`src/rtl/debug_data_transmitter.sv`:
```
// Serial debug-word transmitter: a small FIFO of 40-bit words feeding a
// start-strobe / LSB-first shifter with a fixed idle gap between frames.
//
// state | meaning
// IDLE  | nothing to send, waiting for a queued word
// START | one-cycle data_start strobe, head word loaded into shifter
// SHIFT | 40 cycles, one word bit per cycle on sout, LSB first
// GAP   | GAP_CYCLES quiet cycles before the next frame or IDLE
module debug_data_transmitter #(
   parameter int GAP_CYCLES = 4,
   parameter int FIFO_DEPTH = 4
) (
   input  logic        debug_clk,
   input  logic        reset_n,
   input  logic [39:0] in_data,
   input  logic        in_valid,
   output logic        in_ready,
   output logic        data_start,
   output logic        sout,
   output logic        busy,
   output logic [4:0]  fifo_count
);

   localparam int AW = (FIFO_DEPTH > 1) ? $clog2(FIFO_DEPTH) : 1;

   typedef enum logic [1:0] {IDLE, START, SHIFT, GAP} state_t;

   state_t      state_q;
   logic [39:0] mem_q [FIFO_DEPTH];
   logic [AW-1:0] wr_ptr_q;
   logic [AW-1:0] rd_ptr_q;
   logic [4:0]  count_q;
   logic [4:0]  count_d;
   logic [39:0] shreg_q;
   logic [5:0]  bit_cnt_q;
   logic [3:0]  gap_cnt_q;
   logic        data_start_q;
   logic        sout_q;
   logic        fifo_empty;
   logic        fifo_full;
   logic        push;
   logic        pop;

   assign fifo_empty = (count_q == 5'd0);
   assign fifo_full  = (count_q == 5'(FIFO_DEPTH));
   assign in_ready   = reset_n && !fifo_full;
   assign push       = in_valid && in_ready;
   // Pop decisions use the registered count, so a word pushed into an
   // empty FIFO is never popped on the same edge.
   assign pop        = !fifo_empty &&
                       ((state_q == IDLE) || ((state_q == GAP) && (gap_cnt_q == 4'd0)));

   always_comb begin
      count_d = count_q + {4'd0, push} - {4'd0, pop};
   end

   always_ff @(posedge debug_clk) begin
      if (push) begin
         mem_q[wr_ptr_q] <= in_data;
      end
   end

   always_ff @(posedge debug_clk or negedge reset_n) begin
      if (!reset_n) begin
         wr_ptr_q <= '0;
         rd_ptr_q <= '0;
         count_q  <= '0;
      end else begin
         if (push) wr_ptr_q <= wr_ptr_q + AW'(1);
         if (pop)  rd_ptr_q <= rd_ptr_q + AW'(1);
         count_q <= count_d;
      end
   end

   always_ff @(posedge debug_clk or negedge reset_n) begin
      if (!reset_n) begin
         state_q      <= IDLE;
         shreg_q      <= '0;
         bit_cnt_q    <= '0;
         gap_cnt_q    <= '0;
         data_start_q <= 1'b0;
         sout_q       <= 1'b0;
      end else begin
         case (state_q)
            IDLE: begin
               data_start_q <= 1'b0;
               sout_q       <= 1'b0;
               if (pop) begin
                  state_q      <= START;
                  shreg_q      <= mem_q[rd_ptr_q];
                  data_start_q <= 1'b1;
               end
            end
            START: begin
               data_start_q <= 1'b0;
               sout_q       <= shreg_q[0];
               shreg_q      <= {1'b0, shreg_q[39:1]};
               bit_cnt_q    <= 6'd39;
               state_q      <= SHIFT;
            end
            SHIFT: begin
               if (bit_cnt_q == 6'd0) begin
                  sout_q    <= 1'b0;
                  gap_cnt_q <= 4'(GAP_CYCLES - 1);
                  state_q   <= GAP;
               end else begin
                  sout_q    <= shreg_q[0];
                  shreg_q   <= {1'b0, shreg_q[39:1]};
                  bit_cnt_q <= bit_cnt_q - 6'd1;
               end
            end
            GAP: begin
               sout_q <= 1'b0;
               if (gap_cnt_q == 4'd0) begin
                  if (pop) begin
                     state_q      <= START;
                     shreg_q      <= mem_q[rd_ptr_q];
                     data_start_q <= 1'b1;
                  end else begin
                     state_q <= IDLE;
                  end
               end else begin
                  gap_cnt_q <= gap_cnt_q - 4'd1;
               end
            end
            default: state_q <= IDLE;
         endcase
      end
   end

   assign data_start = data_start_q;
   assign sout       = sout_q;
   assign busy       = reset_n && ((state_q != IDLE) || !fifo_empty);
   assign fifo_count = count_q;

endmodule
```
`config.mk`:
```
export PLATFORM = ihp-sg13g2
export DESIGN_NAME = debug_data_transmitter
export DESIGN_NICKNAME = d
export VERILOG_FILES = /design/src/rtl/debug_data_transmitter.sv
export SDC_FILE = /design/constraint.sdc
export NUM_CORES = 1
export LEC_CHECK = 0
export ABC_AREA = 1
export BUFFER_PORTS_ARGS = -buffer_cell sg13g2_buf_2
export CELL_PAD_IN_SITES_DETAIL_PLACEMENT = 0
export CELL_PAD_IN_SITES_GLOBAL_PLACEMENT = 1
export CORE_MARGIN = 20
export CORE_UTILIZATION = 49
export CTS_BUF_LIST = sg13g2_buf_4 sg13g2_buf_8
export CTS_CLUSTER_DIAMETER = 100
export DETAILED_ROUTE_END_ITERATION = 8
export PLACE_DENSITY_LB_ADDON = 0.1
export REMOVE_ABC_BUFFERS = 1
export SYNTH_ARGS = -nofsm -noshare
export SYNTH_HDL_FRONTEND = slang
export SYNTH_SLANG_ARGS = --single-unit
export TNS_END_PERCENT = 10
```
`constraint.sdc`:
```
create_clock -name debug_clk -period 1.45 [get_ports debug_clk]
set_clock_uncertainty 0.1 [all_clocks]
set_input_delay 0.2175 -clock debug_clk [delete_from_list [all_inputs] [get_ports debug_clk]]
set_output_delay 0.2175 -clock debug_clk [all_outputs]
set_load 0.05 [all_outputs]
```
Yosys cells after proc, flatten, opt, wreduce, memory -nomap -nowiden
Memory sizes are Yosys's and may differ from the RTL's. Index checks and enable logic that the tools add are counted.

Flip-flop bits (word level): 63. Bits in latches: 0. Bits in writable memories: 160. ROM bits: 0. Bits of input ports: 43. Output and inout bits: 9. Word-level logic and storage cells: 71. Memories: 1.

Memory list: mem_q (depth 4, bits a word 40, rd ports 1, clocked after memory_dff 0, wr ports 1, line 29) `logic [39:0] mem_q [FIFO_DEPTH];`.

Add/subtract/negate cells: 6. Multiply operators: 0. Divide/modulo/power cells: 0. $lt $le $gt $ge: 0. Equal/unequal tests: 10. Shifts and indexed selects: 0. Multiplexer cells: 22. Bitwise logic cells: 0. Reductions and logical operators: 23.

Operator list (number): 40-bit case mux with 4 select lines (1); 40-bit 2-to-1 mux (3); 6-bit case mux with 2 select lines (1); 2-bit != test (second input constant) (5); 3-bit AND reduction (3); 4-bit 2-to-1 mux (2); 2-bit case mux with 4 select lines (1); 4-bit case mux with 2 select lines (1); 1-bit 2-to-1 mux (7); 6-bit zero test (1); 2-bit 2-to-1 mux (3); 6-bit 2-to-1 mux (1); 1-bit case mux with 3 select lines (2); 2-bit nonzero test (3); 6-bit by 1-bit subtractor with 6-bit output (second input constant) (1); 5-bit by 1-bit adder with 5-bit output (1); 5-bit by 3-bit equality test with 1-bit output (second input constant) (1); 1-bit logical AND (5); 5-bit zero test (1); 5-bit by 1-bit subtractor with 5-bit output (1); 2-bit by 1-bit adder with 2-bit output (second input constant) (2); 2-bit equality test (second input constant) (2); 4-bit zero test (1); 2-bit AND reduction (2); 8 further kinds (10).

Longest topological paths before layout
Gate-level depths: netlist of the first run.

Word-level depth: 7. Gate-level depth with buffers: 12. Mapped depth without buffers: 12.

Worst setup path before layout of the first run
No wires, ideal clock.

Path kind: reg2reg. From: register count_q[1] (netlist: fifo_count[1]). To: register count_q[3] (netlist: fifo_count[3]). Library setup time: 0.124 ns. Arrival time: 1.509 ns. Slack: -0.284 ns. Stages on the path, launching flop included: 12. Path buffers: 1. Path through: dfrbpq_1 buf_4 inv_2 nand2_2 nor2b_2 nor2_1 nand2_2 nand2_2 xnor2_1 nand3_1 nand2_1 xnor2_1.

Cells in the longest elaborated chain, start to end: 6. Elaborated cells between the ends (all ways): 9. Those cells by class: add/sub (2); eq/ne (1); reduce/logical (6).

RTL lines: start: declaration (line 32) `logic [4:0] count_q;`; start signal: assignment (line 71) `count_q <= count_d;`; 5-bit by 3-bit equality test with 1-bit output (line 45) `assign fifo_full = (count_q == 5'(FIFO_DEPTH));`; 1-bit zero test (line 46) `assign in_ready = reset_n && !fifo_full;`; 1-bit logical AND (line 46); via in_ready (line 17) `output logic in_ready,`; 1-bit logical AND (line 47) `assign push = in_valid && in_ready;`; 5-bit by 1-bit adder with 5-bit output (line 54) `count_d = count_q + {4'd0, push} - {4'd0, pop};`; 5-bit by 1-bit subtractor with 5-bit output (line 54); via count_d[3] (line 33) `logic [4:0] count_d;`.

The timed path passes the listed nets, and every way through them passes these cells. A chain may end at the register's enable or synchronous reset.

Worst setup path in the final report of the first run
From: register count_q[2] (netlist: fifo_count[2]). To: memory mem_q[1][38].

Cells in the longest elaborated chain, start to end: 6.

RTL lines: 5-bit by 3-bit equality test with 1-bit output (line 45); 1-bit zero test (line 46); 1-bit logical AND (line 46); 1-bit logical AND (line 47); 1-bit 2-to-1 mux (line 58) `if (push) begin`; 1-bit 2-to-1 mux (implied by the code) (line 59) `mem_q[wr_ptr_q] <= in_data;`; end: declaration (line 29).

Every way passes these cells.

==> run summary, run 1 <==
max-cap viol count: 0
routability cong.: 0.476
Crit path arrival time: 1.47 ns
Num Clock Sinks: 223
Pleak: 1.06 µW
register area share after synthesis: 0.575
Worst Setup End Kind: register
YS warnings: 1
fin. max-slew vios: 0
row cnt: 51
global-route wire length before repair: 53.1 mm
synthesized area: 19000 µm²
Yosys top cell area share: 0.575
final cycle utilization of the critical path: 0.994
most frequent cell after synthesis: o21ai_1
IO Pins: 52
largest net degree at the start of global routing: 9
final wirelength: 33.5 mm
max-fanout violation count: 0
fmax: 694 MHz
top post-synthesis cells by area: dfrbpq_1 (57%), o21ai_1 (16%), nand2_1 (8.1%)
Non-Filler Instances: 1580
Layout Nets: 1624
Post-DP HPWL: 25.3 mm
Metal4 wire length: 489 µm
Min Clock Period, post-route: 1.44 ns
DR WL Metal3: 14.9 mm
Finished Cell Area: 22800 µm²
Max FO, Critical Path: 6
initial antenna violation count: 0
root buffer cell: buf_8
Post-Syn Instances: 1229
fillers: 2048
Post-synth top flop: dfrbpq_1
Die Area: 56200 µm²
Worst Tran Pin Value: 0.254 ns
WL/cell: 21.2 µm
Via density: 5.39
CTS Hold Buffers Added: 0
overall via count from detail_route: 8512
final setup fails: 0
result of the run: completed
Num CTS Buffers: 33
CTS tree: built
Final Hold Fails: 0
DR DRC count: 0
grt ovf: 0
RSZ-0062 raised after global routing: true
Die X: 237 µm
crit start category: register
WS Path Type: register to register
Post-DP Area: 21500 µm²
overall routing resource usage: 0.0790
Slew HR: 0.899
PortBufs: 51
number of global-route vias before repair: 8590
Post-synth top cells: o21ai_1 (332), dfrbpq_1 (223), nand2_1 (212)
post-synthesis register bit count: 223
Metal2 wire length: 18.1 mm
HP Class: primary input to register
Area growth, synth to finish: 19.8%
pwr/cell area: 1020 nW/µm²
DIE HEIGHT: 237 µm
antenna-violating nets left: 0
Skew-Pair Late Insertion Delay: 0.27 ns
TritonRoute pass-1 iters: 4
Post-Syn Area per Cell: 15.5 µm²
clk buf depth: 3
core area: 37900 µm²
VDD IR max: 14.2 mV
DRT iter0 DRCs: 324
H-Tree Depth: 2
Req. time, crit path: 1.48 ns
share of layout cells above drive strength 1: 0.128
ant diodes: 0
pre-CTS WS: -0.0895 ns
cell count after placement: 1529
Starting Density: 0.501
final setup margin: 0.00920 ns
Tap Count: 0
Clk pin slew, worst setup/hold paths: 0.03 ns
post-synth top area cell: dfrbpq_1
Synth cell types: 25
==> cells in the final DEF, fill, tap and decap left out, types with 14 or more instances in the layout <==
cell type  instances
o21ai_1          332
nor2_1            14
inv_1            186
a21oi_1           84
dfrbpq_1         216
buf_2             94
buf_1            109
buf_8             52
nand2_1          208
tiehi            160
nand3_1           51
==> final cells by class <==
| class | count | area [µm²] | area share |
|---|---|---|---|
| Clock buffer | 33 | 778 | 0.0342 |
| Clock inverter | 1 | 5.44 | 0.000239 |
| Inverter | 190 | 1050 | 0.0461 |
| Multi-Input combinational cell | 734 | 6390 | 0.280 |
| Sequential cell | 223 | 10900 | 0.480 |
| Tie cell | 160 | 1160 | 0.0510 |
| Timing Repair Buffer | 239 | 2460 | 0.108 |
==> metrics by stage <==
| stage | utilization | total power [µW] | setup TNS [ns] | hold slack (ns) |
|---|---|---|---|---|
| 4_1_cts | 0.590 | 23100 | -0.0147 | 0.0631 |
| 5_1_grt | 0.601 | 24700 | -0.970 | 0.0673 |
| 3_5_place_dp | 0.568 | 19900 | -0.515 | 0.176 |
| 2_1_floorplan | - | 17200 | -275.71 | 0.156 |
| 3_3_place_gp | 0.567 | 19800 | 0 | 0.172 |
| 6_report | 0.601 | 23300 | 0 | 0.0751 |
==> critical path, stage by stage, from the launching register on <==
cell and delay, ns:
dfrbpq_2 0.20, inv_2 0.04, nor2_2 0.03, nor2b_2 0.08
nor3_2 0.18, buf_2 0.14, nand3_1 0.14, buf_8 0.14
buf_16 0.09, buf_8 0.07, o21ai_1 0.09
==> layer usage <==
metal | GRT usage | vias up | part of all wire
Metal1 | - | 4708 | -
Metal2 | 0.191 | 3714 | 0.54
Metal3 | 0.131 | 90 | 0.45
Metal4 | 0.000312 | 0 | 0.015
Metal5 | 0 | - | 0
==> cell families after synthesis <==
group,after synthesis,share of synthesized area
AO/OA/AOI/OAI,424,0.204
AND/OR/NAND/NOR,301,0.124
buffers and inverters,271,0.0906
flip-flops,223,0.575
XOR/XNOR,9,0.00687
other,1,0.000382
==> sequential cells by signal, summed over array words and instances, names as in the netlist <==
register	flops
data_start	1
mem_q	160
wr_ptr_q	2
state_q	2
bit_cnt_q	6
shreg_q	40
sout	1
rd_ptr_q	2
fifo_count	5
gap_cnt_q	4
==> final timing paths <==
kind                                     startpoint                  endpoint  slack [ns]  cells after the start
setup / recovery            fifo_count[2]$_DFF_PN0_    mem_q[1][38]$_DFFE_PP_       0.009                     10
hold / removal                          in_data[35]    mem_q[1][35]$_DFFE_PP_        0.08                      3
setup reg to reg            fifo_count[2]$_DFF_PN0_    mem_q[1][38]$_DFFE_PP_       0.009                     10
hold reg to reg            gap_cnt_q[3]$_DFFE_PN0P_  gap_cnt_q[3]$_DFFE_PN0P_        0.18                      2
max in group asynchronous                   reset_n   shreg_q[34]$_DFFE_PN0P_        0.53                      4
min in group asynchronous                   reset_n  gap_cnt_q[3]$_DFFE_PN0P_        0.38                      3
==> where the power goes <==
part	switching, µW	internal [µW]
sequential	847	12200
combinational	4210	2860
clock	1470	1680
total	6530	16800
==> repair_timing <==
item,CTS,global route
pin swaps,1,11
gates resized for setup,6,54
endpoints found under the setup margin,27,145
setup buffers,2,15
Power figures use the tool's default switching activity.
==> inputs of run 2 (changes only) <==
- clock period: 1.45 -> 1.5 ns (I/O delays scaled with it)
==> run 2 against run 1 <==
Net effect: final cell count is 0.70% lower; non-clock buffer count is 11 lower; register-to-register slack improved by 0.05 ns; design area shrank 1.8%; combinational power decreased by 8.1%; global-route usage is 0.095 points lower; worst hold slack improved by 0.0084 ns; sequential power down 4%; worst setup slack gained 0.054 ns; clock-buffer cell count stayed put; critical path type unchanged.
==> run summary, run 2 (same netlist as run 1, synthesis figures left out) <==
Worst R2R Path Depth: 10 (unchanged)
final setup margin: 0.0637 ns (+0.0545 ns)
global-route wire length before repair: 53.0 mm (-0.19%)
number of global-route vias before repair: 8751 (+1.9%)
max-cap viol count: 0 (unchanged)
Via density: 5.42 (+0.65%)
overall via count from detail_route: 8508 (-0.047%)
Starting Density: 0.501 (unchanged)
Worst Tran Pin Value: 0.235 ns (-0.0194 ns)
Post-DP Area: 21400 µm² (-0.64%)
result of the run: completed
DIE HEIGHT: 237 µm (unchanged)
RSZ-0062 raised after global routing: true
fin. max-slew vios: 0 (unchanged)
Worst Setup End Kind: register
routability cong.: 0.477 (about the same)
VDD IR max: 13.0 mV (-8.2%)
Max FO, Critical Path: 8 (+2)
Layout Nets: 1613 (-0.68%)
max-fanout violation count: 0 (unchanged)
DR DRC count: 0 (unchanged)
routing usage on Metal2: 0.187 (-0.00375)
Num CTS Buffers: 33 (unchanged)
fmax: 696 MHz (+0.31%)
antenna-violating nets left: 0 (unchanged)
TritonRoute pass-1 iters: 4 (unchanged)
hold path endpoint: mem_q[3][2]$_DFFE_PP_
core area: 37900 µm² (unchanged)
Num Clock Sinks: 223 (unchanged)
Hold Path Origin: in_data[2]
top flop regs: mem_q: 160 flops, shreg_q: 40 flops, bit_cnt_q: 6 flops
row cnt: 51 (unchanged)
IO Pins: 52 (unchanged)
Area growth, synth to finish: 17.7%
DRT iter0 DRCs: 411 (+27%)
pwr/cell area: 991 nW/µm² (-3.0%)
Metal4 Use GR: 0 (-0.000312)
Cells on Worst Hold Path: 3 (unchanged)
Slew HR: 0.906 (+0.00773)
largest net degree at the start of global routing: 9 (unchanged)
reg2reg start: fifo_count[2]$_DFF_PN0_
HP Class: primary input to register
pre-CTS WS: -0.0807 ns (+0.00885 ns)
Crit path arrival time: 1.47 ns (about the same)
Pleak: 1.07 µW (+0.78%)
overall routing resource usage: 0.0781 (-0.000950)
H-Tree Depth: 2 (unchanged)
share of layout cells above drive strength 1: 0.110 (-0.0176)
final cycle utilization of the critical path: 0.958 (-0.0361)
Largest register FFs: 160 (unchanged)
Die X: 237 µm (unchanged)
Req. time, crit path: 1.54 ns (+0.06 ns)
Tot Pwr: 22200 µW (-4.7%)
CTS Hold Buffers Added: 0 (unchanged)
most frequent cells in the layout: o21ai_1 (332), dfrbpq_1 (220), nand2_1 (211)
Tap Count: 0 (unchanged)
r2r setup slk: 0.06 ns (+0.05 ns)
PortBufs: 51 (unchanged)
Final Hold Fails: 0 (unchanged)
clk buf depth: 3 (unchanged)
crit start category: register
CTS tree: built
Post-DP HPWL: 25.0 mm (-0.97%)
FF-to-FF End: mem_q[0][18]$_DFFE_PP_
Clk pin slew, worst setup/hold paths: 0.03 ns (about the same)
final setup fails: 0 (unchanged)
root buffer cell: buf_8
grt ovf: 0 (unchanged)
ant diodes: 0 (unchanged)
Finished Cell Area: 22400 µm² (-1.8%)
WL/cell: 21.0 µm (-0.95%)
gr busiest metal: Metal2
Skew-Pair Late Insertion Delay: 0.27 ns (about the same)
Crit. Startpoint: fifo_count[2]$_DFF_PN0_
Largest Register: mem_q
Die Area: 56200 µm² (unchanged)
WS Path Type: register to register
final wirelength: 33.0 mm (-1.6%)
Metal3 Usage GRT: 0.131 (-0.000185)
initial antenna violation count: 0 (unchanged)
Min Clock Period, post-route: 1.44 ns (-0.00446 ns)
most common cell after layout, fill and taps aside: o21ai_1
## run 2: what timing repair did
| action | in CTS | in global routing |
|---|---|---|
| setup buffers | 1 | 11 |
| endpoints found under the setup margin | 31 | 132 |
| gates resized for setup | 0 | 27 |
| pin swaps | 2 | 10 |
## run 2: routing by layer
metal   up-vias  share of wire  wire length (µm)
Metal1     4689              -                 -
Metal2     3726           0.54             17700
Metal3       89           0.45             14900
Metal4        4          0.011               376
Metal5        -        0.00024                 8
## run 2: worst max path at each step
| stage | endpoint | slack (ns) | depth (start not counted) |
|---|---|---|---|
| 2_1_floorplan | shreg_q[39]$_DFFE_PN0P_ | -1.38 | 8 |
| 3_3_place_gp | shreg_q[37]$_DFFE_PN0P_ | -0.05 | 10 |
| 3_5_place_dp | shreg_q[36]$_DFFE_PN0P_ | -0.08 | 10 |
| 4_1_cts | mem_q[2][28]$_DFFE_PP_ | -0.05 | 9 |
| 5_1_grt | mem_q[0][19]$_DFFE_PP_ | -0.05 | 10 |
| 6_report | mem_q[0][18]$_DFFE_PP_ | 0.06 | 10 |
## run 2: power by group
group	switching (µW)	internal [µW]	total [µW]
clock network	1430	1620	3050
registers	829	11800	12600
logic	4000	2500	6500
## run 2: worst max-delay path, stage by stage (launching register included)
cell and delay [ns]:
dfrbpq_2 0.21, inv_1 0.05, nor2_1 0.04, nor2b_2 0.09, nor3_2 0.16, buf_1 0.14, nand3_1 0.09, buf_4 0.10
buf_4 0.10, buf_2 0.12, o21ai_1 0.09
## run 2: area by class of cell
type / instances / area [µm²]
Fill cell: 2123 / 15600
Sequential cell: 223 / 10900
Multi-Input combinational cell: 734 / 6370
Timing Repair Buffer: 228 / 2090
Tie cell: 160 / 1160
Inverter: 190 / 1050
Clock buffer: 33 / 778
Clock inverter: 1 / 5.44
## run 2: metrics by stage
stage,hold slack (ns),TNS (ns),cells,util
3_5_place_dp,0.179,-1.28,1523,0.564
6_report,0.0835,0,1569,0.590
2_1_floorplan,0.156,-265.32,1307,-
3_3_place_gp,0.177,-0.383,1522,0.564
5_1_grt,0.0629,-0.644,1569,0.590
4_1_cts,0.0680,-0.143,1558,0.585
